### src/rtl/bsg_tx_gen2.sv
// Register-programmed serializer: a TX FIFO feeds an MSB-first shifter that
// emits LANES bits per bit period, paced by a CLKDIV-based divider.
module bsg_tx_gen2 #(
    parameter int DATA_W   = 8,
    parameter int LANES    = 1,
    parameter int DEPTH    = 4,
    parameter int DIV_W    = 8,
    parameter bit IDLE_LVL = 1'b0
) (
    input  logic              SYS_CLK,
    input  logic              reset,
    input  logic              bus_valid,
    input  logic              bus_write,
    input  logic [1:0]        bus_addr,
    input  logic [DATA_W-1:0] bus_wdata,
    output logic              bus_ready,
    output logic [DATA_W-1:0] bus_rdata,
    output logic              bus_rvalid,
    output logic [LANES-1:0]  OUT,
    output logic              irq
);
    localparam int GROUPS = DATA_W / LANES;
    localparam int GRP_W  = (GROUPS > 1) ? $clog2(GROUPS) : 1;
    localparam int PTR_W  = (DEPTH > 1) ? $clog2(DEPTH) : 1;
    localparam int CNT_W  = PTR_W + 1;
    localparam logic [LANES-1:0] IDLE_OUT = {LANES{IDLE_LVL}};
    localparam logic [GRP_W-1:0] LAST_GRP = GRP_W'(GROUPS - 1);
    localparam logic [CNT_W-1:0] FULL_CNT = CNT_W'(DEPTH);

    typedef enum logic [1:0] {S_IDLE, S_LOAD, S_SHIFT} state_t;
    state_t state;

    logic              txen;
    logic              intmsk;
    logic              intflag;
    logic [DIV_W-1:0]  clkdiv;

    logic [DATA_W-1:0] mem [DEPTH];
    logic [PTR_W-1:0]  rd_ptr;
    logic [PTR_W-1:0]  wr_ptr;
    logic [CNT_W-1:0]  count;
    logic              full;
    logic              empty;
    logic [DATA_W-1:0] head;

    logic [DATA_W-1:0] shreg;
    logic [GRP_W-1:0]  grp;
    logic [DIV_W-1:0]  div_cnt;
    logic [DIV_W-1:0]  div_cur;

    logic              tick;
    logic              last_tick;
    logic              pop;
    logic              push;
    logic              accept;
    logic              ctrl_wr;
    logic              flush;
    logic              set_flag;
    logic [DATA_W-1:0] rd_mux;

    assign full      = (count == FULL_CNT);
    assign empty     = (count == '0);
    assign head      = mem[rd_ptr];
    assign tick      = (state == S_SHIFT) && (div_cnt == div_cur);
    assign last_tick = tick && (grp == LAST_GRP);
    assign pop       = !empty && ((state == S_LOAD) || (last_tick && txen));
    assign set_flag  = last_tick && empty;

    // A pop in the same cycle frees the slot, so a full-FIFO push still lands.
    assign bus_ready = !(bus_write && (bus_addr == 2'd1) && full && !pop);
    assign accept    = bus_valid && bus_ready;
    assign push      = accept && bus_write && (bus_addr == 2'd1);
    assign ctrl_wr   = accept && bus_write && (bus_addr == 2'd0);
    assign flush     = ctrl_wr && bus_wdata[4];
    assign irq       = intflag && intmsk;

    always_comb begin
        rd_mux = '0;
        case (bus_addr)
            2'd0:    rd_mux[3:0] = {state != S_IDLE, intflag, intmsk, txen};
            2'd2:    rd_mux = DATA_W'(clkdiv);
            2'd3:    rd_mux[CNT_W+1:0] = {empty, full, count};
            default: rd_mux = '0;
        endcase
    end

    always_ff @(posedge SYS_CLK) begin
        if (push) mem[wr_ptr] <= bus_wdata;
    end

    always_ff @(posedge SYS_CLK or posedge reset) begin
        if (reset) begin
            rd_ptr <= '0;
            wr_ptr <= '0;
            count  <= '0;
        end else if (flush) begin
            rd_ptr <= wr_ptr;
            count  <= '0;
        end else begin
            if (push) wr_ptr <= wr_ptr + 1'b1;
            if (pop)  rd_ptr <= rd_ptr + 1'b1;
            count <= count + CNT_W'(push) - CNT_W'(pop);
        end
    end

    always_ff @(posedge SYS_CLK or posedge reset) begin
        if (reset) begin
            txen       <= 1'b0;
            intmsk     <= 1'b0;
            intflag    <= 1'b0;
            clkdiv     <= '0;
            bus_rvalid <= 1'b0;
            bus_rdata  <= '0;
        end else begin
            bus_rvalid <= accept && !bus_write;
            if (accept && !bus_write) bus_rdata <= rd_mux;
            if (ctrl_wr) begin
                txen   <= bus_wdata[0];
                intmsk <= bus_wdata[1];
            end
            if (set_flag)                    intflag <= 1'b1;
            else if (ctrl_wr && bus_wdata[2]) intflag <= 1'b0;
            if (accept && bus_write && (bus_addr == 2'd2)) clkdiv <= DIV_W'(bus_wdata);
        end
    end

    // div_cur latches CLKDIV only at group boundaries so a rewrite never
    // stretches or truncates the group currently on OUT.
    always_ff @(posedge SYS_CLK or posedge reset) begin
        if (reset) begin
            state   <= S_IDLE;
            OUT     <= IDLE_OUT;
            shreg   <= '0;
            grp     <= '0;
            div_cnt <= '0;
            div_cur <= '0;
        end else begin
            case (state)
                S_IDLE: begin
                    if (txen && !empty) state <= S_LOAD;
                end
                S_LOAD: begin
                    if (empty) begin
                        state <= S_IDLE;
                    end else begin
                        OUT     <= head[DATA_W-1 -: LANES];
                        shreg   <= head << LANES;
                        grp     <= '0;
                        div_cnt <= '0;
                        div_cur <= clkdiv;
                        state   <= S_SHIFT;
                    end
                end
                S_SHIFT: begin
                    if (!tick) begin
                        div_cnt <= div_cnt + 1'b1;
                    end else begin
                        div_cnt <= '0;
                        div_cur <= clkdiv;
                        if (!last_tick) begin
                            OUT   <= shreg[DATA_W-1 -: LANES];
                            shreg <= shreg << LANES;
                            grp   <= grp + 1'b1;
                        end else if (pop) begin
                            OUT   <= head[DATA_W-1 -: LANES];
                            shreg <= head << LANES;
                            grp   <= '0;
                        end else begin
                            OUT   <= IDLE_OUT;
                            grp   <= '0;
                            state <= S_IDLE;
                        end
                    end
                end
                default: state <= S_IDLE;
            endcase
        end
    end
endmodule
### config.mk
export PLATFORM = ihp-sg13g2
export DESIGN_NAME = bsg_tx_gen2
export DESIGN_NICKNAME = d
export VERILOG_FILES = /design/src/rtl/bsg_tx_gen2.sv
export SDC_FILE = /design/constraint.sdc
export NUM_CORES = 1
export LEC_CHECK = 0
export BUFFER_PORTS_ARGS = -buffer_cell sg13g2_buf_2
export CORE_ASPECT_RATIO = 0.7
export CORE_MARGIN = 20
export CORE_UTILIZATION = 50
export CTS_BUF_LIST = sg13g2_buf_16
export DETAILED_ROUTE_END_ITERATION = 8
export GPL_TIMING_DRIVEN = 1
export PLACE_DENSITY = 0.75
export SYNTH_ARGS = -nofsm -noshare
export SYNTH_HDL_FRONTEND = slang
export SYNTH_SLANG_ARGS = --single-unit
### constraint.sdc
create_clock -name SYS_CLK -period 3.25 [get_ports SYS_CLK]
set_clock_uncertainty 0.05 [all_clocks]
set_input_delay 0.1625 -clock SYS_CLK [delete_from_list [all_inputs] [get_ports SYS_CLK]]
set_output_delay 0.1625 -clock SYS_CLK [all_outputs]
set_load 0.02 [all_outputs]
### ihp-sg13g2_excerpts/config.mk
# From ihp-sg13g2/config.mk (excerpt)
# A value set with ?= is a default, which the design's own settings replace.
export DONT_USE_CELLS += \
sg13g2_lgcp_1 \
sg13g2_sighold \
sg13g2_slgcp_1 \
sg13g2_dfrbp_2
export MIN_ROUTING_LAYER    ?= Metal2
export MAX_ROUTING_LAYER    ?= Metal5
### ihp-sg13g2_excerpts/tech.lef
# From ihp-sg13g2/lef/sg13g2_tech.lef (excerpt)
LAYER Metal1
  TYPE ROUTING ;
  DIRECTION HORIZONTAL ;
  PITCH 0.42 ;
  WIDTH 0.16 ;
END Metal1
LAYER Metal2
  TYPE ROUTING ;
  DIRECTION VERTICAL ;
  PITCH 0.48 ;
  WIDTH 0.20 ;
END Metal2
LAYER Metal3
  TYPE ROUTING ;
  DIRECTION HORIZONTAL ;
  PITCH 0.42 ;
  WIDTH 0.20 ;
END Metal3
LAYER Metal4
  TYPE ROUTING ;
  DIRECTION VERTICAL ;
  PITCH 0.48 ;
  WIDTH 0.20 ;
END Metal4
LAYER Metal5
  TYPE ROUTING ;
  DIRECTION HORIZONTAL ;
  PITCH 0.42 ;
  WIDTH 0.20 ;
END Metal5
# From ihp-sg13g2/lef/sg13g2_stdcell.lef (excerpt)
SITE CoreSite
  CLASS CORE ;
  SIZE 0.48 BY 3.78 ;
END CoreSite
### ihp-sg13g2_excerpts/setRC.tcl
# From ihp-sg13g2/setRC.tcl (excerpt)
# Resistance in kohm and capacitance in pF, per um of wire. Final timing uses extracted values instead.
set_layer_rc -layer Metal2 -resistance 2.53519E-03 -capacitance 1.69121E-04
set_layer_rc -layer Metal3 -resistance 1.54329E-03 -capacitance 1.82832E-04
set_layer_rc -layer Metal4 -resistance 6.31424E-04 -capacitance 1.66454E-04
set_layer_rc -layer Metal5 -resistance 6.84051E-04 -capacitance 8.57431E-05
set_wire_rc -signal -resistance 2.07259E-03 -capacitance 1.73072E-04
set_wire_rc -clock -resistance 2.48603E-03 -capacitance 1.44812E-04
### ihp-sg13g2_excerpts/cells.lib
/* Parts of the Liberty data used for synthesis and timing (excerpt, values as in the source).
   Cells: for some kinds of gate, the type with the most instances after synthesis (run 1). Some
   cells of the worst setup path after layout (run 1) are included. Some of that path's arcs have
   their delay table, with only the index points near the path's slews and loads. Where several
   tables fit an arc's edges, the slowest sets its delay; tables that set no delay on this path are
   left out. Everything else is left out. */
/* ihp-sg13g2/lib/sg13g2_stdcell_typ_1p20V_25C.lib */
library (sg13g2_stdcell_typ_1p20V_25C) {
  delay_model : table_lookup;
  capacitive_load_unit (1,pf);
  leakage_power_unit : "1pW";
  time_unit : "1ns";
  voltage_unit : "1V";
  nom_temperature : 25;
  nom_voltage : 1.2;
  operating_conditions (sg13g2_stdcell_typ_1p20V_25C) {
    process : 1;
    temperature : 25;
    voltage : 1.2;
  }
  lu_table_template (TIMING_DELAY_7x7ds1) {
    variable_1 : input_net_transition;
    variable_2 : total_output_net_capacitance;
  }
  cell (sg13g2_a21o_2) {
    area : 14.5152;
    pin (X) {
      direction : "output";
      function : "((A1*A2)+B1)";
      timing () {
        related_pin : "B1";
        timing_sense : positive_unate;
        timing_type : combinational;
        when : "(A1 * !A2)";
        cell_rise (TIMING_DELAY_7x7ds1) {
          index_1 ("0.0966, 0.174, 0.3294");
          index_2 ("0.001, 0.0468");
          values ( \
            "0.0929691, 0.166065", \
            "0.116477, 0.192599", \
            "0.149992, 0.231848" \
          );
        }
      }
    }
    pin (A1) {
      direction : "input";
      capacitance : 0.00289873;
    }
    pin (A2) {
      direction : "input";
      capacitance : 0.00289238;
    }
    pin (B1) {
      direction : "input";
      capacitance : 0.00274853;
    }
  }
  cell (sg13g2_dfrbpq_1) {
    area : 48.9888;
    cell_leakage_power : 510.516;
    pin (Q) {
      direction : "output";
      function : "IQ";
      timing () {
        related_pin : "CLK";
        timing_sense : non_unate;
        timing_type : rising_edge;
        cell_rise (TIMING_DELAY_7x7ds1) {
          index_1 ("0.0186, 0.0966");
          index_2 ("0.0234, 0.039, 0.0648");
          values ( \
            "0.221556, 0.264872, 0.336742", \
            "0.259702, 0.303134, 0.374646" \
          );
        }
      }
    }
    pin (CLK) {
      direction : "input";
      capacitance : 0.00276968;
    }
    pin (D) {
      direction : "input";
      capacitance : 0.00141962;
    }
    pin (RESET_B) {
      direction : "input";
      capacitance : 0.00508666;
    }
    ff (IQ,IQN) {
      clear : "RESET_B'";
      clocked_on : "CLK";
      next_state : "D";
    }
  }
  cell (sg13g2_mux2_1) {
    area : 18.144;
    cell_leakage_power : 246.339;
    pin (X) {
      direction : "output";
      function : "(!S*A0)+(S*A1)";
      timing () {
        related_pin : "S";
        timing_sense : positive_unate;
        timing_type : combinational;
        when : "(!A0 * A1)";
        cell_fall (TIMING_DELAY_7x7ds1) {
          index_1 ("0.174, 0.3294, 0.6408");
          index_2 ("0.001, 0.0234");
          values ( \
            "0.160688, 0.228133", \
            "0.194421, 0.265247", \
            "0.242293, 0.319649" \
          );
        }
      }
    }
    pin (A0) {
      direction : "input";
      capacitance : 0.00278055;
    }
    pin (A1) {
      direction : "input";
      capacitance : 0.00288461;
    }
    pin (S) {
      direction : "input";
      capacitance : 0.00505031;
    }
  }
  cell (sg13g2_nand2_1) {
    area : 7.2576;
    cell_leakage_power : 81.2456;
    pin (Y) {
      direction : "output";
      function : "!(A*B)";
    }
    pin (A) {
      direction : "input";
      capacitance : 0.00288593;
    }
    pin (B) {
      direction : "input";
      capacitance : 0.00297812;
    }
  }
  cell (sg13g2_o21ai_1) {
    area : 9.072;
    cell_leakage_power : 126.64;
    pin (Y) {
      direction : "output";
      function : "!((A1+A2)*B1)";
    }
    pin (A1) {
      direction : "input";
      capacitance : 0.00337155;
    }
    pin (A2) {
      direction : "input";
      capacitance : 0.0033406;
    }
    pin (B1) {
      direction : "input";
      capacitance : 0.00320963;
    }
  }
  cell (sg13g2_or3_1) {
    area : 12.7008;
    pin (X) {
      direction : "output";
      function : "(A+B+C)";
      timing () {
        related_pin : "C";
        timing_sense : positive_unate;
        timing_type : combinational;
        cell_rise (TIMING_DELAY_7x7ds1) {
          index_1 ("0.0966, 0.174");
          index_2 ("0.0234, 0.039");
          values ( \
            "0.159668, 0.203109", \
            "0.183625, 0.2273" \
          );
        }
      }
    }
    pin (A) {
      direction : "input";
      capacitance : 0.00259423;
    }
    pin (B) {
      direction : "input";
      capacitance : 0.00252763;
    }
    pin (C) {
      direction : "input";
      capacitance : 0.00240308;
    }
  }
}
Word-level counts from Yosys, hierarchy flattened. Memories as Yosys holds them, arrays and structs flattened. Cells that the tools add are included.

Bits in registers: 57. Bits in latches: 0. Memory bits (writable): 32. Bits in read-only memories: 0. Word-level logic and storage cells: 108. Memories: 1.

Add/subtract/negate cells: 6. Multiply operators: 0. Divide/modulo/power cells: 0. Order comparisons: 0. Eq/ne operators: 14. Shift-type cells: 0. Multiplexer cells: 36. Bitwise logic cells: 1. Reductions and logical operators: 35.

Memories: mem (depth 4, bits a word 8, read ports 1, clocked after memory_dff 0, wr ports 1, RTL line 38) `logic [DATA_W-1:0] mem [DEPTH];`.

Operators by type and width (number): 8-bit 2-to-1 mux (8); 8-bit case mux with 2 select lines (3); 1-bit logical AND (18); 3-bit 2-to-1 mux (5); 2-bit 2-to-1 mux (7); 4-bit case mux with 3 select lines (1); 2-bit inequality test (second input constant) (5); 8-bit by 1-bit adder with 8-bit output (second input constant) (1); 8-bit equality test (1); 1-bit 2-to-1 mux (8); 4-bit AND reduction (2); 2-bit nonzero test (4); 2-bit equality test (second input constant) (3); 3-bit equality test (second input constant) (2); 2-bit case mux with 3 select lines (1); 3-bit case mux with 2 select lines (1); 2-bit by 1-bit adder with 2-bit output (second input constant) (2); 2-bit by 1-bit equality test with 1-bit output (second input constant) (2); 1-bit logical NOT (4); 2-bit logical NOT (2); 1-bit case mux with 2 select lines (2); 2-bit AND reduction (2); 3-bit by 1-bit adder with 3-bit output (1); 3-bit by 1-bit adder with 3-bit output (second input constant) (1); 6 further kinds (6).

Depth between registers and ports, before layout. Gate-level depths: netlist (run 1).

Depth in word-level cells: 15. Mapped depth: 9. Mapped depth without buffers: 6.

Worst setup path after synthesis (run 1). No wires, ideal clock.

Path type: flip-flop to flip-flop. Start: register div_cnt[4]. End: memory mem[2][0]. Library setup time: 0.122 ns. Data arrival time: 1.224 ns. Required time: 3.078 ns. Path slack: 1.854 ns. Stages on the path, launching flop included: 8. Buffers on the path: 1. Cell sequence: dfrbpq_1 -> xor2_1 -> nor4_2 -> and2_1 -> buf_4 -> a21oi_2 -> nor3_2 -> mux2_1.

Cells in the longest elaborated chain, start to end: 14.

Ends and longest elaborated chain: from (decl) (RTL line 48) `logic [DIV_W-1:0] div_cnt;`; from (signal assigned) (RTL line 156) `div_cnt <= div_cnt + 1'b1;`; 8-bit equality test (RTL line 64) `assign tick = (state == S_SHIFT) && (div_cnt == div_cur);`; 1-bit logical AND (RTL line 64); 1-bit logical AND (RTL line 65) `assign last_tick = tick && (grp == LAST_GRP);`; 1-bit logical AND (RTL line 66) `assign pop = !empty && ((state == S_LOAD) || (last_tick && txen));`; 1-bit logical OR (RTL line 66); 1-bit logical AND (RTL line 66); 1-bit logical NOT (RTL line 70) `assign bus_ready = !(bus_write && (bus_addr == 2'd1) && full && !pop);`; 1-bit logical AND (RTL line 70); 1-bit logical NOT (RTL line 70); 1-bit logical AND (RTL line 71) `assign accept = bus_valid && bus_ready;`; 1-bit logical AND (2 in series) (RTL line 72) `assign push = accept && bus_write && (bus_addr == 2'd1);`; 1-bit 2-to-1 mux (RTL line 88) `if (push) mem[wr_ptr] <= bus_wdata;`; 1-bit 2-to-1 mux (not written as such) (RTL line 88); to (decl) (RTL line 38).

No other way between the ends.

Worst setup path after layout (run 1).
Start: register count[0]. End: memory mem[3][5].

Cells in the longest elaborated chain, start to end: 11. Elaborated cells between the ends (all ways): 13. Classes of those cells: eq/ne (1); mux (2); reduce/logical (10).

Ends and longest elaborated chain: from (decl) (RTL line 41) `logic [CNT_W-1:0] count;`; from (signal assigned) (RTL line 102) `count <= count + CNT_W'(push) - CNT_W'(pop);`; 3-bit logical NOT (RTL line 62) `assign empty = (count == '0);`; 1-bit logical NOT (RTL line 66); 1-bit logical AND (RTL line 66); 1-bit logical NOT (RTL line 70); 1-bit logical AND * (RTL line 70); 1-bit logical NOT * (RTL line 70); 1-bit logical AND * (RTL line 71); 1-bit logical AND * (2 in series) (RTL line 72); 1-bit 2-to-1 mux * (RTL line 88); 1-bit 2-to-1 mux (not written as such) * (RTL line 88).

Every way passes the cells marked *; elsewhere a longest branch is shown, timed or not.

Cells and area after synthesis (run 1), for the excerpt's cell types.
Cells by type: dfrbpq_1 (number 88, area of all instances 4311.0 sq um); mux2_1 (number 69, area of all instances 1251.9 sq um); nand2_1 (number 26, area of all instances 188.7 sq um); o21ai_1 (number 18, area of all instances 163.3 sq um); or3_1 (number 3, area of all instances 38.1 sq um); a21o_2 (number 1, area of all instances 14.5 sq um); other types (30) (number 139, area of all instances 1643.5 sq um); total (number 344, area of all instances 7611.0 sq um).

Slew, load and delay along the final worst setup path (run 1). Loads are pin plus wire capacitance. Wire resistance can move a delay away from a plain table lookup.

Path type: flip-flop to flip-flop. Launch clock arrival: 0.2110 ns.

Arcs: dfrbpq_1 (timing arc CLK->Q, edge in and out rise->rise, wire delay to the input 0.0000 ns, slew at the input 0.0254 ns, load 0.0306 pF, cell delay 0.2449 ns, output arrival 0.4559 ns); or3_1 (timing arc C->X, edge in and out rise->rise, wire delay to the input 0.0003 ns, slew at the input 0.1298 ns, load 0.0342 pF, cell delay 0.1998 ns, output arrival 0.6559 ns); nand2_1 (timing arc A->Y, edge in and out rise->fall, wire delay to the input 0.0008 ns, slew at the input 0.1451 ns, load 0.0363 pF, cell delay 0.2432 ns, output arrival 0.8999 ns); a21oi_1 (timing arc A1->Y, edge in and out fall->rise, wire delay to the input 0.0006 ns, slew at the input 0.2216 ns, load 0.0136 pF, cell delay 0.1824 ns, output arrival 1.0829 ns); a21o_2 (timing arc B1->X, edge in and out rise->rise, wire delay to the input 0.0002 ns, slew at the input 0.1455 ns, load 0.0206 pF, cell delay 0.1398 ns, output arrival 1.2229 ns); nand3_1 (timing arc C->Y, edge in and out rise->fall, wire delay to the input 0.0001 ns, slew at the input 0.0593 ns, load 0.0752 pF, cell delay 0.5170 ns, output arrival 1.7401 ns); mux2_1 (timing arc S->X, edge in and out fall->fall, wire delay to the input 0.0008 ns, slew at the input 0.6236 ns, load 0.0045 pF, cell delay 0.2516 ns, output arrival 1.9925 ns).

Data arrival time: 1.9925 ns. Required time: 3.2885 ns. Path slack: 1.2960 ns.

==> results of run 1 <==
[power breakdown]
| group | internal (mW) | switching (mW) |
|---|---|---|
| registers | 2.02 | 0.189 |
| logic | 0.480 | 0.362 |
| clock network | 0.761 | 0.339 |
| total | 3.26 | 0.890 |
[final cells by class]
| cell class | count | share of cell area, % |
|---|---|---|
| flip-flops and latches | 88 | 48.7 |
| inverters | 11 | 0.677 |
| clock buffers | 17 | 8.72 |
| tie cells | 32 | 2.63 |
| repair buffers | 42 | 3.96 |
| clock inverters | 8 | 0.492 |
| multi-input cells | 228 | 34.8 |
[metal layers]
| layer | GRT usage [%] | up-vias | part of all wire, % |
|---|---|---|---|
| Metal3 | 12.5 | 47 | 52 |
| Metal4 | 0 | 2 | 1.6 |
| Metal2 | 15.1 | 1317 | 46 |
| Metal1 | - | 1422 | - |
| Metal5 | 0 | - | 0.23 |
[stage by stage]
step                power (mW)  hold WS, ps
global placement          3.01          225
detailed placement        3.04          235
global route              4.29          117
CTS                       4.15          100
finish                    4.15          106
floorplan                 2.80          208
[cells in the final DEF (no fill, tap or decap), types with 13 or more instances in the layout]
cell type  Yosys  final
dfrbpq_1      88     88
mux2_1        69     69
tiehi          1     32
nand2_1       26     26
buf_2          6     25
inv_1         11     19
o21ai_1       18     18
nor2_1        17     17
buf_16         0     17
buf_1          7     17
xor2_1        14     14
nand3_1       13     13
[synthesized netlist by cell type (2+ instances only)]
cell / count / area share (%)
nor3_1: 2 / 0.24
nand2_1: 26 / 2.5
buf_2: 6 / 0.72
nor2b_1: 3 / 0.36
mux4_1: 8 / 4.0
dfrbpq_1: 88 / 57
xnor2_1: 4 / 0.76
a22oi_1: 10 / 1.4
nand4_1: 3 / 0.43
a221oi_1: 2 / 0.38
inv_1: 11 / 0.79
and3_1: 3 / 0.50
a21oi_1: 3 / 0.36
o21ai_1: 18 / 2.1
nand3_1: 13 / 1.5
nand2b_1: 3 / 0.36
or3_1: 3 / 0.50
xor2_1: 14 / 2.7
nor2_1: 17 / 1.6
buf_4: 2 / 0.38
and2_1: 12 / 1.4
nor3_2: 2 / 0.43
buf_1: 7 / 0.67
mux2_1: 69 / 16
or2_1: 2 / 0.24
and4_1: 3 / 0.57
[worst min-delay path by stage]
stage | start | to
2_1_floorplan | bus_wdata[3] | clkdiv[3]$_DFFE_PP0P_
3_3_place_gp | bus_rdata[3]$_DFFE_PP0P_ | bus_rdata[3]$_DFFE_PP0P_
3_5_place_dp | bus_rdata[0]$_DFFE_PP0P_ | bus_rdata[0]$_DFFE_PP0P_
4_1_cts | bus_wdata[3] | clkdiv[3]$_DFFE_PP0P_
5_1_grt | bus_wdata[3] | clkdiv[3]$_DFFE_PP0P_
6_report | bus_wdata[3] | clkdiv[3]$_DFFE_PP0P_
[cell families after synthesis]
| kind of cell | after synthesis |
|---|---|
| AO/OA/AOI/OAI | 36 |
| XOR/XNOR | 18 |
| buffers and inverters | 27 |
| flip-flops | 88 |
| multiplexers | 77 |
| other | 1 |
| AND/OR/NAND/NOR | 97 |
[sequential cells by signal, indices dropped and copies added, names as in the netlist, 2 cells and up]
register	count
count	3
grp	3
shreg	7
rd_ptr	2
state	2
bus_rdata	8
wr_ptr	2
mem	32
clkdiv	8
div_cur	8
div_cnt	8
[critical path: cells and delay by family (launching register included)]
kind	cells	cell delay, ps
AO/OA/AOI/OAI	2	320
flip-flops	1	240
multiplexers	1	250
AND/OR/NAND/NOR	3	960
==> metrics.cfg, run 1 <==
[outcome]
status=finished, violations left
violations=fanout limit

[detailed_routing]
vias=2788
firstDrtPassIters=4
ant_nets=0
metal2_length_um=6040
wl_per_cell_um=30.5
routed-wl-metal3_um=6720
via_per_inst=6.54
totalWireLength_um=13000
drc=0
drt_iter0_drc=138
wl_metal4_um=210

[floorplan]
core_area_mm2=0.0144
num_tap_cells=0
io_pins=26
rows=26
die_w_um=187
initial_core_util_pct=52.7
die_area_mm2=0.0269
die_y_um=143

[final_layout]
finalNonFillerCells=426
design_area_mm2=0.00884
drive_above_1_share_pct=11.7
multi_input_area_mm2=0.00308
seqCellArea_mm2=0.00431
fillCellCount=683
num_antenna_cells=0
area_delta_synth_final_pct=16.2
final_util_pct=61.3
fin_nets=434

[setup_path]
r2r_start=count[0]$_DFF_PP0_
rrSetupSlack_ps=1300
reg2regPathDepth=6
crit_chain=or3_1, nand2_1, a21oi_1, a21o_2, nand3_1, mux2_1
slowest_delay_ps=520
startpoint=count[0]$_DFF_PP0_
critPathSlowestCell=nand3_1
critical_path_class=reg -> reg
worst-path-max-fanout=8
crit_end=mem[3][5]$_DFFE_PP_
critPathArrivalTime_ps=1990
crit_path_start_kind=register
cp.required_ps=3290
r2r_end=mem[3][5]$_DFFE_PP_
end_kind=register

[synth]
synth_compound_area_share_pct=4.86
synth_simple_gate_area_share_pct=11.7
synth_ff_type=dfrbpq_1
avgSynthCellArea_um2=22.1
yosysUniqueCellTypes=36
ys_warn_count=1
synthMuxAreaShare_pct=20.5
ys_ff_latch=88
ys_seq_area_share_pct=56.6
yosys.area_share.xor_xnor_pct=3.43
syn_inst=344
synth_comb_area_leader=multiplexers
synth_area_mm2=0.00761

[cts]
path_clk_slew_ps=30
htree_num_levels=4
cts_buffers=17
cts.repair.resized=0
postCtsHoldBufs=0
clk_latency_ps=210
cts_post_setup_buffers_inserted=0
cts.path.max_buffers=2
cts_root_buf=buf_16
cts_num_sinks=88
cts_tree=built

[sta]
relSlewSlack_pct=75.1
setup_viol=0
tightest_slew_ps=624
layout_setup_ws_ps=1300
tns_ps=0
max_freq_mhz=512
final_max_slew_viol_count=0
rsz0062_at_grt=false
finalCriticalPeriod_ps=1950
fanout_violations=1
hold_viol=0
period_share_pct=60.1

[place]
place_inst=401
place_ws_ps=1350
port_buffers=25
dpl-instance-area_mm2=0.00803
place_congestion=0.505
dp_hpwl_um=9720

[grt]
grt-ovfl-total=0
grt_max_degree=17
antenna_found_initial=0
grt_pass1_wl_um=20300
grt_pass1_vias=3037
track_usage_pct=6.83

[power_and_ir_drop]
power.density_mw_per_mm2=469
power.static_leakage_nw=418
peakVddDrop_v=0.0129

[min_path]
hp-class=in -> reg
min_path_cells=3

[job]
max_cap_viol_count=0

Note: power is estimated with default switching activity, not from simulation.
==> run 2: changes to the inputs <==
--- a/config.mk
+++ b/config.mk
@@ -5,6 +5,7 @@
 export SDC_FILE = /design/constraint.sdc
 export NUM_CORES = 1
 export LEC_CHECK = 0
+export ABC_AREA = 1
 export BUFFER_PORTS_ARGS = -buffer_cell sg13g2_buf_2
 export CORE_ASPECT_RATIO = 0.7
 export CORE_MARGIN = 20
@@ -12,7 +13,7 @@
 export CTS_BUF_LIST = sg13g2_buf_16
 export DETAILED_ROUTE_END_ITERATION = 8
 export GPL_TIMING_DRIVEN = 1
-export PLACE_DENSITY = 0.75
+export PLACE_DENSITY = 0.78
 export SYNTH_ARGS = -nofsm -noshare
 export SYNTH_HDL_FRONTEND = slang
 export SYNTH_SLANG_ARGS = --single-unit
==> constraint.sdc (replaced) <==
create_clock -name SYS_CLK -period 1.7 [get_ports SYS_CLK]
set_clock_uncertainty 0.05 [all_clocks]
set_input_delay 0.085 -clock SYS_CLK [delete_from_list [all_inputs] [get_ports SYS_CLK]]
set_output_delay 0.085 -clock SYS_CLK [all_outputs]
set_load 0.02 [all_outputs]
==> run 2 against run 1 <==
The flow still finishes with violations (fanout limit). Routed wire length is 4.9% higher. Utilization is 1.8 points higher. Die area up 0.21%. Clock power increased by 91%. Final cell count up 39%. Critical path type unchanged. Critical endpoint is now mem[2][0]$_DFFE_PP_. Largest power group unchanged. Highest routed layer unchanged.
==> metrics.cfg, run 2 <==
[cts]
cts_tree=built
htree_num_levels=4  ; unchanged
cts_root_buf=buf_16
cts_buffers=17  ; unchanged
cts_num_sinks=88  ; unchanged
clk_latency_ps=210  ; about the same
path_clk_slew_ps=20  ; about the same
cts.path.max_buffers=2  ; unchanged

[synth]
synth_ff_type=dfrbpq_1
yosysTopAreaCell=dfrbpq_1
yosysUniqueCellTypes=29  ; -19%
avgSynthCellArea_um2=15.8  ; -29%
ys_seq_area_share_pct=56.5  ; -0.16 points
ys_top_cells_by_count=dfrbpq_1 (88), o21ai_1 (77), inv_1 (73)
ys_warn_count=1  ; unchanged
syn_inst=483  ; +40%
ys_ff_latch=88  ; unchanged
netlist_top_cells_area=dfrbpq_1 (56%), o21ai_1 (9.2%), nand2_1 (6.8%)
synth_area_mm2=0.00763  ; +0.29%
synth.most_common_cell=dfrbpq_1
yosys.area.top_type_share_pct=56.5  ; -0.16 points

[floorplan]
die_y_um=143  ; +0.10%
io_pins=26  ; unchanged
num_tap_cells=0  ; unchanged
die_w_um=188  ; +0.11%
die_area_mm2=0.0269  ; +0.21%
core_area_mm2=0.0145  ; +0.33%
initial_core_util_pct=52.7  ; about the same
rows=26  ; unchanged

[final_layout]
area_delta_synth_final_pct=19.7
largest_register_ffs=32  ; unchanged
design_area_mm2=0.00913  ; +3.3%
fillCellCount=726  ; +6.3%
num_antenna_cells=0  ; unchanged
final_common_cell=dfrbpq_1
largest-register=mem
fin_nets=601  ; +38%
finalNonFillerCells=593  ; +39%
drive_above_1_share_pct=13.0  ; +1.2 points
final_cell_mix=dfrbpq_1 (88), inv_1 (81), o21ai_1 (77), nand2_1 (72), a21oi_1 (40)

[sta]
final_max_slew_viol_count=0  ; unchanged
relSlewSlack_pct=90.2  ; +15 points
finalCriticalPeriod_ps=1580  ; -376 ps
layout_setup_ws_ps=122  ; -1170 ps
setup_viol=0  ; unchanged
tightest_slew_ps=246  ; -377 ps
hold_viol=0  ; unchanged
max_freq_mhz=634  ; +24%
whs_ps=22.4  ; -83.8 ps
fanout_violations=1  ; unchanged
period_share_pct=92.8  ; +33 points

[min_path]
min_path_cells=3  ; unchanged
holdCritStartpoint=bus_wdata[2]
hold-path-endpoint=mem[0][2]$_DFFE_PP_
hp-class=in -> reg

[place]
dp_hpwl_um=10300  ; +5.8%
port_buffers=25  ; unchanged
place_ws_ps=84.2  ; -1270 ps
place_congestion=0.523  ; +3.7%
place_inst=563  ; +40%
dpl-instance-area_mm2=0.00823  ; +2.5%

[setup_path]
rrSetupSlack_ps=120  ; -1170 ps
end_kind=register
crit_path_start_kind=register
worst-path-max-fanout=5  ; -3
r2r_start=div_cnt[1]$_DFFE_PP0P_
critical_path_class=reg -> reg
r2r_end=mem[2][0]$_DFFE_PP_
reg2regPathDepth=14  ; +8
cp.required_ps=1720  ; -1570 ps
critPathArrivalTime_ps=1600  ; -390 ps

[outcome]
violations=fanout limit
status=finished, violations left

[grt]
grt_pass1_wl_um=21900  ; +7.4%
track_usage_pct=7.18  ; +0.35 points
grt_max_degree=17  ; unchanged
antenna_found_initial=0  ; unchanged
grt_pass1_vias=3515  ; +16%
grt-ovfl-total=0  ; unchanged

[power_and_ir_drop]
p_total_mw=8.06  ; +94%
peakVddDrop_v=0.0591  ; +360%
power.density_mw_per_mm2=882  ; +88%
power.static_leakage_nw=391  ; -6.5%

[detailed_routing]
drc=0  ; unchanged
vias=3515  ; +26%
ant_nets=0  ; unchanged
totalWireLength_um=13600  ; +4.9%
drt_iter0_drc=230  ; +67%
wl_per_cell_um=23.0  ; -25%
via_per_inst=5.93  ; -9.4%
firstDrtPassIters=5  ; +1

[job]
max_cap_viol_count=0  ; unchanged

[run 2: cell count changes in the layout (fill, tap and decap cells not counted), moves of 11 or more]
cell and change:
o21ai_1 +59, and2_1 -11, mux2_1 -65, inv_1 +62, xor2_1 -11, nor2_1 +18, a21oi_1 +37, buf_1 +17
nand2_1 +46
[run 2: through the flow]
stage	setup TNS [ps]	utilization (%)
floorplan	0	-
global placement	0	56.8
detailed placement	0	56.8
CTS	0	62.6
global route	-136	63.1
finish	0	63.1
[run 2: worst max-delay path by stage]
stage	start	to	cells after the start	slack [ps]
floorplan	count[1]$_DFF_PP0_	count[2]$_DFF_PP0_	11	170
global placement	div_cnt[1]$_DFFE_PP0P_	mem[2][1]$_DFFE_PP_	13	110
detailed placement	div_cnt[4]$_DFFE_PP0P_	mem[0][2]$_DFFE_PP_	12	80
CTS	div_cur[0]$_DFFE_PP0P_	mem[2][0]$_DFFE_PP_	14	40
global route	div_cnt[1]$_DFFE_PP0P_	mem[2][7]$_DFFE_PP_	14	-30
finish	div_cnt[1]$_DFFE_PP0P_	mem[2][0]$_DFFE_PP_	14	120
[run 2: logic make-up after synthesis]
logic type | Yosys count | synth area share (%)
compound gates | 131 | 16.0
xor+xnor | 11 | 2.09
buf+inv | 93 | 7.84
flops | 88 | 56.5
mux | 4 | 0.951
other cells | 1 | 0.0951
simple gates | 155 | 16.6
[run 2: metal layers]
layer | track usage [%] | vias to the layer above | wire [um]
Metal3 | 11.6 | 103 | 6330
Metal2 | 18.0 | 1594 | 6800
Metal1 | - | 1815 | -
Metal5 | 0 | - | 5
Metal4 | 0 | 3 | 508
[run 2: repair_timing]
item	CTS	global route
hold buffers	1	0
gates resized for setup	0	10
setup buffers	0	4
setup endpoints to repair	0	29
endpoints found under the hold margin	1	0
[run 2: where the power goes]
part | switching (mW) | internal [mW] | total, mW
Combinational | 1.09 | 0.686 | 1.78
Sequential | 0.313 | 3.86 | 4.18
Clock | 0.648 | 1.46 | 2.10
[run 2: worst max-delay path, cell delays in order, from the launching register on]
cell and delay (ps):
dfrbpq_1 220, inv_1 50, nand2_1 40, nand3_1 100, nor2_2 100, nand4_1 120
nand3_1 70, nand3_1 100, buf_2 110, inv_2 40, nand2_2 60, nor2_2 150
buf_8 120, nand2_2 50, o21ai_1 50
[run 2: cell type report]
cell class,instances,area (um2),area share (%)
clock buffers,17,771,8.44
clock inverters,8,43.5,0.477
inverters,77,430,4.71
multi-input cells,301,2730,29.8
flip-flops and latches,88,4310,47.2
tie cells,32,232,2.54
repair buffers,70,621,6.79
==> run 3: changes to the inputs <==
--- a/config.mk
+++ b/config.mk
@@ -13,7 +13,7 @@
 export CTS_BUF_LIST = sg13g2_buf_16
 export DETAILED_ROUTE_END_ITERATION = 8
 export GPL_TIMING_DRIVEN = 1
-export PLACE_DENSITY = 0.78
+export PLACE_DENSITY = 0.75
 export SYNTH_ARGS = -nofsm -noshare
 export SYNTH_HDL_FRONTEND = slang
 export SYNTH_SLANG_ARGS = --single-unit
==> constraint.sdc (replaced) <==
create_clock -name SYS_CLK -period 1.8 [get_ports SYS_CLK]
set_clock_uncertainty 0.05 [all_clocks]
set_input_delay 0.09 -clock SYS_CLK [delete_from_list [all_inputs] [get_ports SYS_CLK]]
set_output_delay 0.09 -clock SYS_CLK [all_outputs]
set_load 0.02 [all_outputs]
==> run 3 against run 2 <==
The run still ends with fanout limit unresolved. Combinational power down 3%. Global-route usage about the same. Routed wire length up 1.7%. Die area unchanged. Maximum frequency down 7.6%. Critical path type unchanged. Largest power group unchanged.
==> metrics.cfg, run 3 (synthesis gave the netlist of run 2 again) <==
[place]
port_buffers=25  ; unchanged
place_congestion=0.484  ; -7.5%
dp_hpwl_um=10500  ; +2.3%

[grt]
grt_max_degree=17  ; unchanged
track_usage_pct=7.22  ; +0.037 points
antenna_found_initial=0  ; unchanged
grt_pass1_wl_um=22000  ; +0.53%
grt_pass1_vias=3513  ; -0.057%
grt-ovfl-total=0  ; unchanged

[final_layout]
num_antenna_cells=0  ; unchanged
area_delta_synth_final_pct=19.7  ; unchanged
multi_input_area_mm2=0.00273  ; +0.33%
fillCellCount=742  ; +2.2%
seqCellArea_mm2=0.00431  ; unchanged
fin_nets=601  ; unchanged
largest-register=mem
final_cell_mix=dfrbpq_1 (88), inv_1 (81), o21ai_1 (77), nand2_1 (72), a21oi_1 (39)
largest_register_ffs=32  ; unchanged
drive_above_1_share_pct=12.5  ; -0.51 points
final_common_cell=dfrbpq_1

[job]
max_cap_viol_count=0  ; unchanged

[detailed_routing]
firstDrtPassIters=4  ; -1
drc=0  ; unchanged
wl_per_cell_um=23.4  ; +1.7%
vias=3419  ; -2.7%
totalWireLength_um=13900  ; +1.7%
drt_iter0_drc=150  ; -35%
via_per_inst=5.77  ; -2.7%
ant_nets=0  ; unchanged

[setup_path]
cp_num_buf_inv=2  ; -2
critPathArrivalTime_ps=1740  ; +140 ps
slowest_delay_ps=230  ; about the same
worst-path-max-fanout=5  ; unchanged
critPathSlowestCell=dfrbpq_1
crit_family=simple AND/OR/NAND/NOR gates
crit_path_start_kind=register
end_kind=register
cp.required_ps=1830  ; +110 ps
critical_path_class=reg -> reg
crit_chain=inv_1, nand2_1, nand3_1, nor2_2, nand2_1, nor2b_1, a21oi_2, inv_1, nand2_2, a21oi_2, nand2_2, nand2_1, nand2_1, a21oi_1
crit_top_cell=nand2_1

[sta]
finalCriticalPeriod_ps=1710  ; +130 ps
final_max_slew_viol_count=0  ; unchanged
max_freq_mhz=586  ; -7.6%
tightest_slew_ps=270  ; +23.5 ps
hold_viol=0  ; unchanged
tns_ps=0  ; unchanged
setup_viol=0  ; unchanged
relSlewSlack_pct=89.2  ; -0.94 points
period_share_pct=94.9  ; +2.0 points
fanout_violations=1  ; unchanged
rsz0062_at_grt=true

[power_and_ir_drop]
seq_power_share_pct=51.6  ; -0.2 points
p_comb_share_pct=22.5  ; +0.4 points
p_total_mw=7.64  ; -5.1%
power.static_leakage_nw=388  ; -0.74%
p_switching_mw=1.96  ; -4.3%
internal_power_mw=5.68  ; -5.4%
p_sw_share_pct=25.7  ; +0.23 points
power.share.clock_pct=25.9  ; -0.2 points
peakVddDrop_v=0.0212  ; -64%
power.density_mw_per_mm2=837  ; -5.1%

[floorplan]
rows=26  ; unchanged
initial_core_util_pct=52.7  ; unchanged
io_pins=26  ; unchanged
num_tap_cells=0  ; unchanged
die_y_um=143  ; unchanged
die_area_mm2=0.0269  ; unchanged
die_w_um=188  ; unchanged
core_area_mm2=0.0145  ; unchanged

[outcome]
violations=fanout limit
status=finished, violations left

[cts]
path_clk_slew_ps=20  ; about the same
cts_buffers=17  ; unchanged
htree_num_levels=4  ; unchanged
cts_root_buf=buf_16
cts_num_sinks=88  ; unchanged
cts.path.max_buffers=2  ; unchanged
cts_tree=built
clk_latency_ps=210  ; about the same

[min_path]
hp-class=in -> reg

[run 3: final timing paths]
kind	from	endpoint	slack (ps)	cells past startpoint
worst min-delay path	bus_wdata[0]	mem[2][0]$_DFFE_PP_	50	3
min in group asynchronous	reset	div_cur[6]$_DFFE_PP0P_	280	3
worst max register to register	div_cnt[1]$_DFFE_PP0P_	count[2]$_DFF_PP0_	90	14
max in group asynchronous	reset	bus_rdata[4]$_DFFE_PP0P_	1050	4
worst max-delay path	div_cnt[1]$_DFFE_PP0P_	count[2]$_DFF_PP0_	90	14
worst min register to register	mem[1][0]$_DFFE_PP_	mem[1][0]$_DFFE_PP_	240	2
[run 3: area by class of cell]
cell class	count	area share, %
flip-flops and latches	88	47.2
multi-input cells	301	29.9
clock buffers	17	8.44
repair buffers	70	6.69
inverters	77	4.71
tie cells	32	2.54
clock inverters	8	0.477
[run 3: per-stage QoR]
stage | cells | instance area, um2 | worst slack (ps) | hold WS, ps | util [%]
floorplan | 514 | 7860 | 271 | 133 | -
global placement | 562 | 8220 | 129 | 213 | 56.8
detailed placement | 562 | 8220 | -37.5 | 213 | 56.8
CTS | 591 | 9100 | 63.9 | 39.5 | 62.8
global route | 593 | 9130 | -31.9 | 51.4 | 63.1
finish | 593 | 9130 | 92.2 | 49.0 | 63.1
[run 3: worst register-to-register path, stage by stage, from the launching register on]
cell and delay (ps):
dfrbpq_1 230, inv_1 50, nand2_1 40, nand3_1 110
nor2_2 100, nand2_1 90, nor2b_1 130, a21oi_2 110
inv_1 90, nand2_2 130, a21oi_2 160, nand2_2 100
nand2_1 50, nand2_1 60, a21oi_1 80
[run 3: per-layer routing]
layer / routed length (um) / track usage, %
Metal2: 6990 / 17.6
Metal3: 6550 / 12.0
Metal4: 332 / 0
Metal5: 0 / 0
[run 3: repair_timing]
| item | 4_1_cts | 5_1_grt |
|---|---|---|
| gates cloned | 0 | 0 |
| setup buffers | 1 | 2 |
| endpoints found under the setup margin | 1 | 20 |
| pin swaps | 1 | 1 |
| hold endpoints to repair | 3 | 0 |
| hold buffers | 3 | 0 |
| gates resized for setup | 1 | 2 |
[run 3: power by group through the flow]
| stage | logic (mW) | registers (mW) | clock network, mW |
|---|---|---|---|
| final | 1.72 | 3.94 | 1.98 |
| after global routing | 1.93 | 3.99 | 2.07 |
| after CTS | 1.70 | 3.94 | 2.00 |
| after detailed placement | 1.66 | 3.96 | 0 |
| after global placement | 1.60 | 3.94 | 0 |
| after floorplan | 1.19 | 3.88 | 0 |
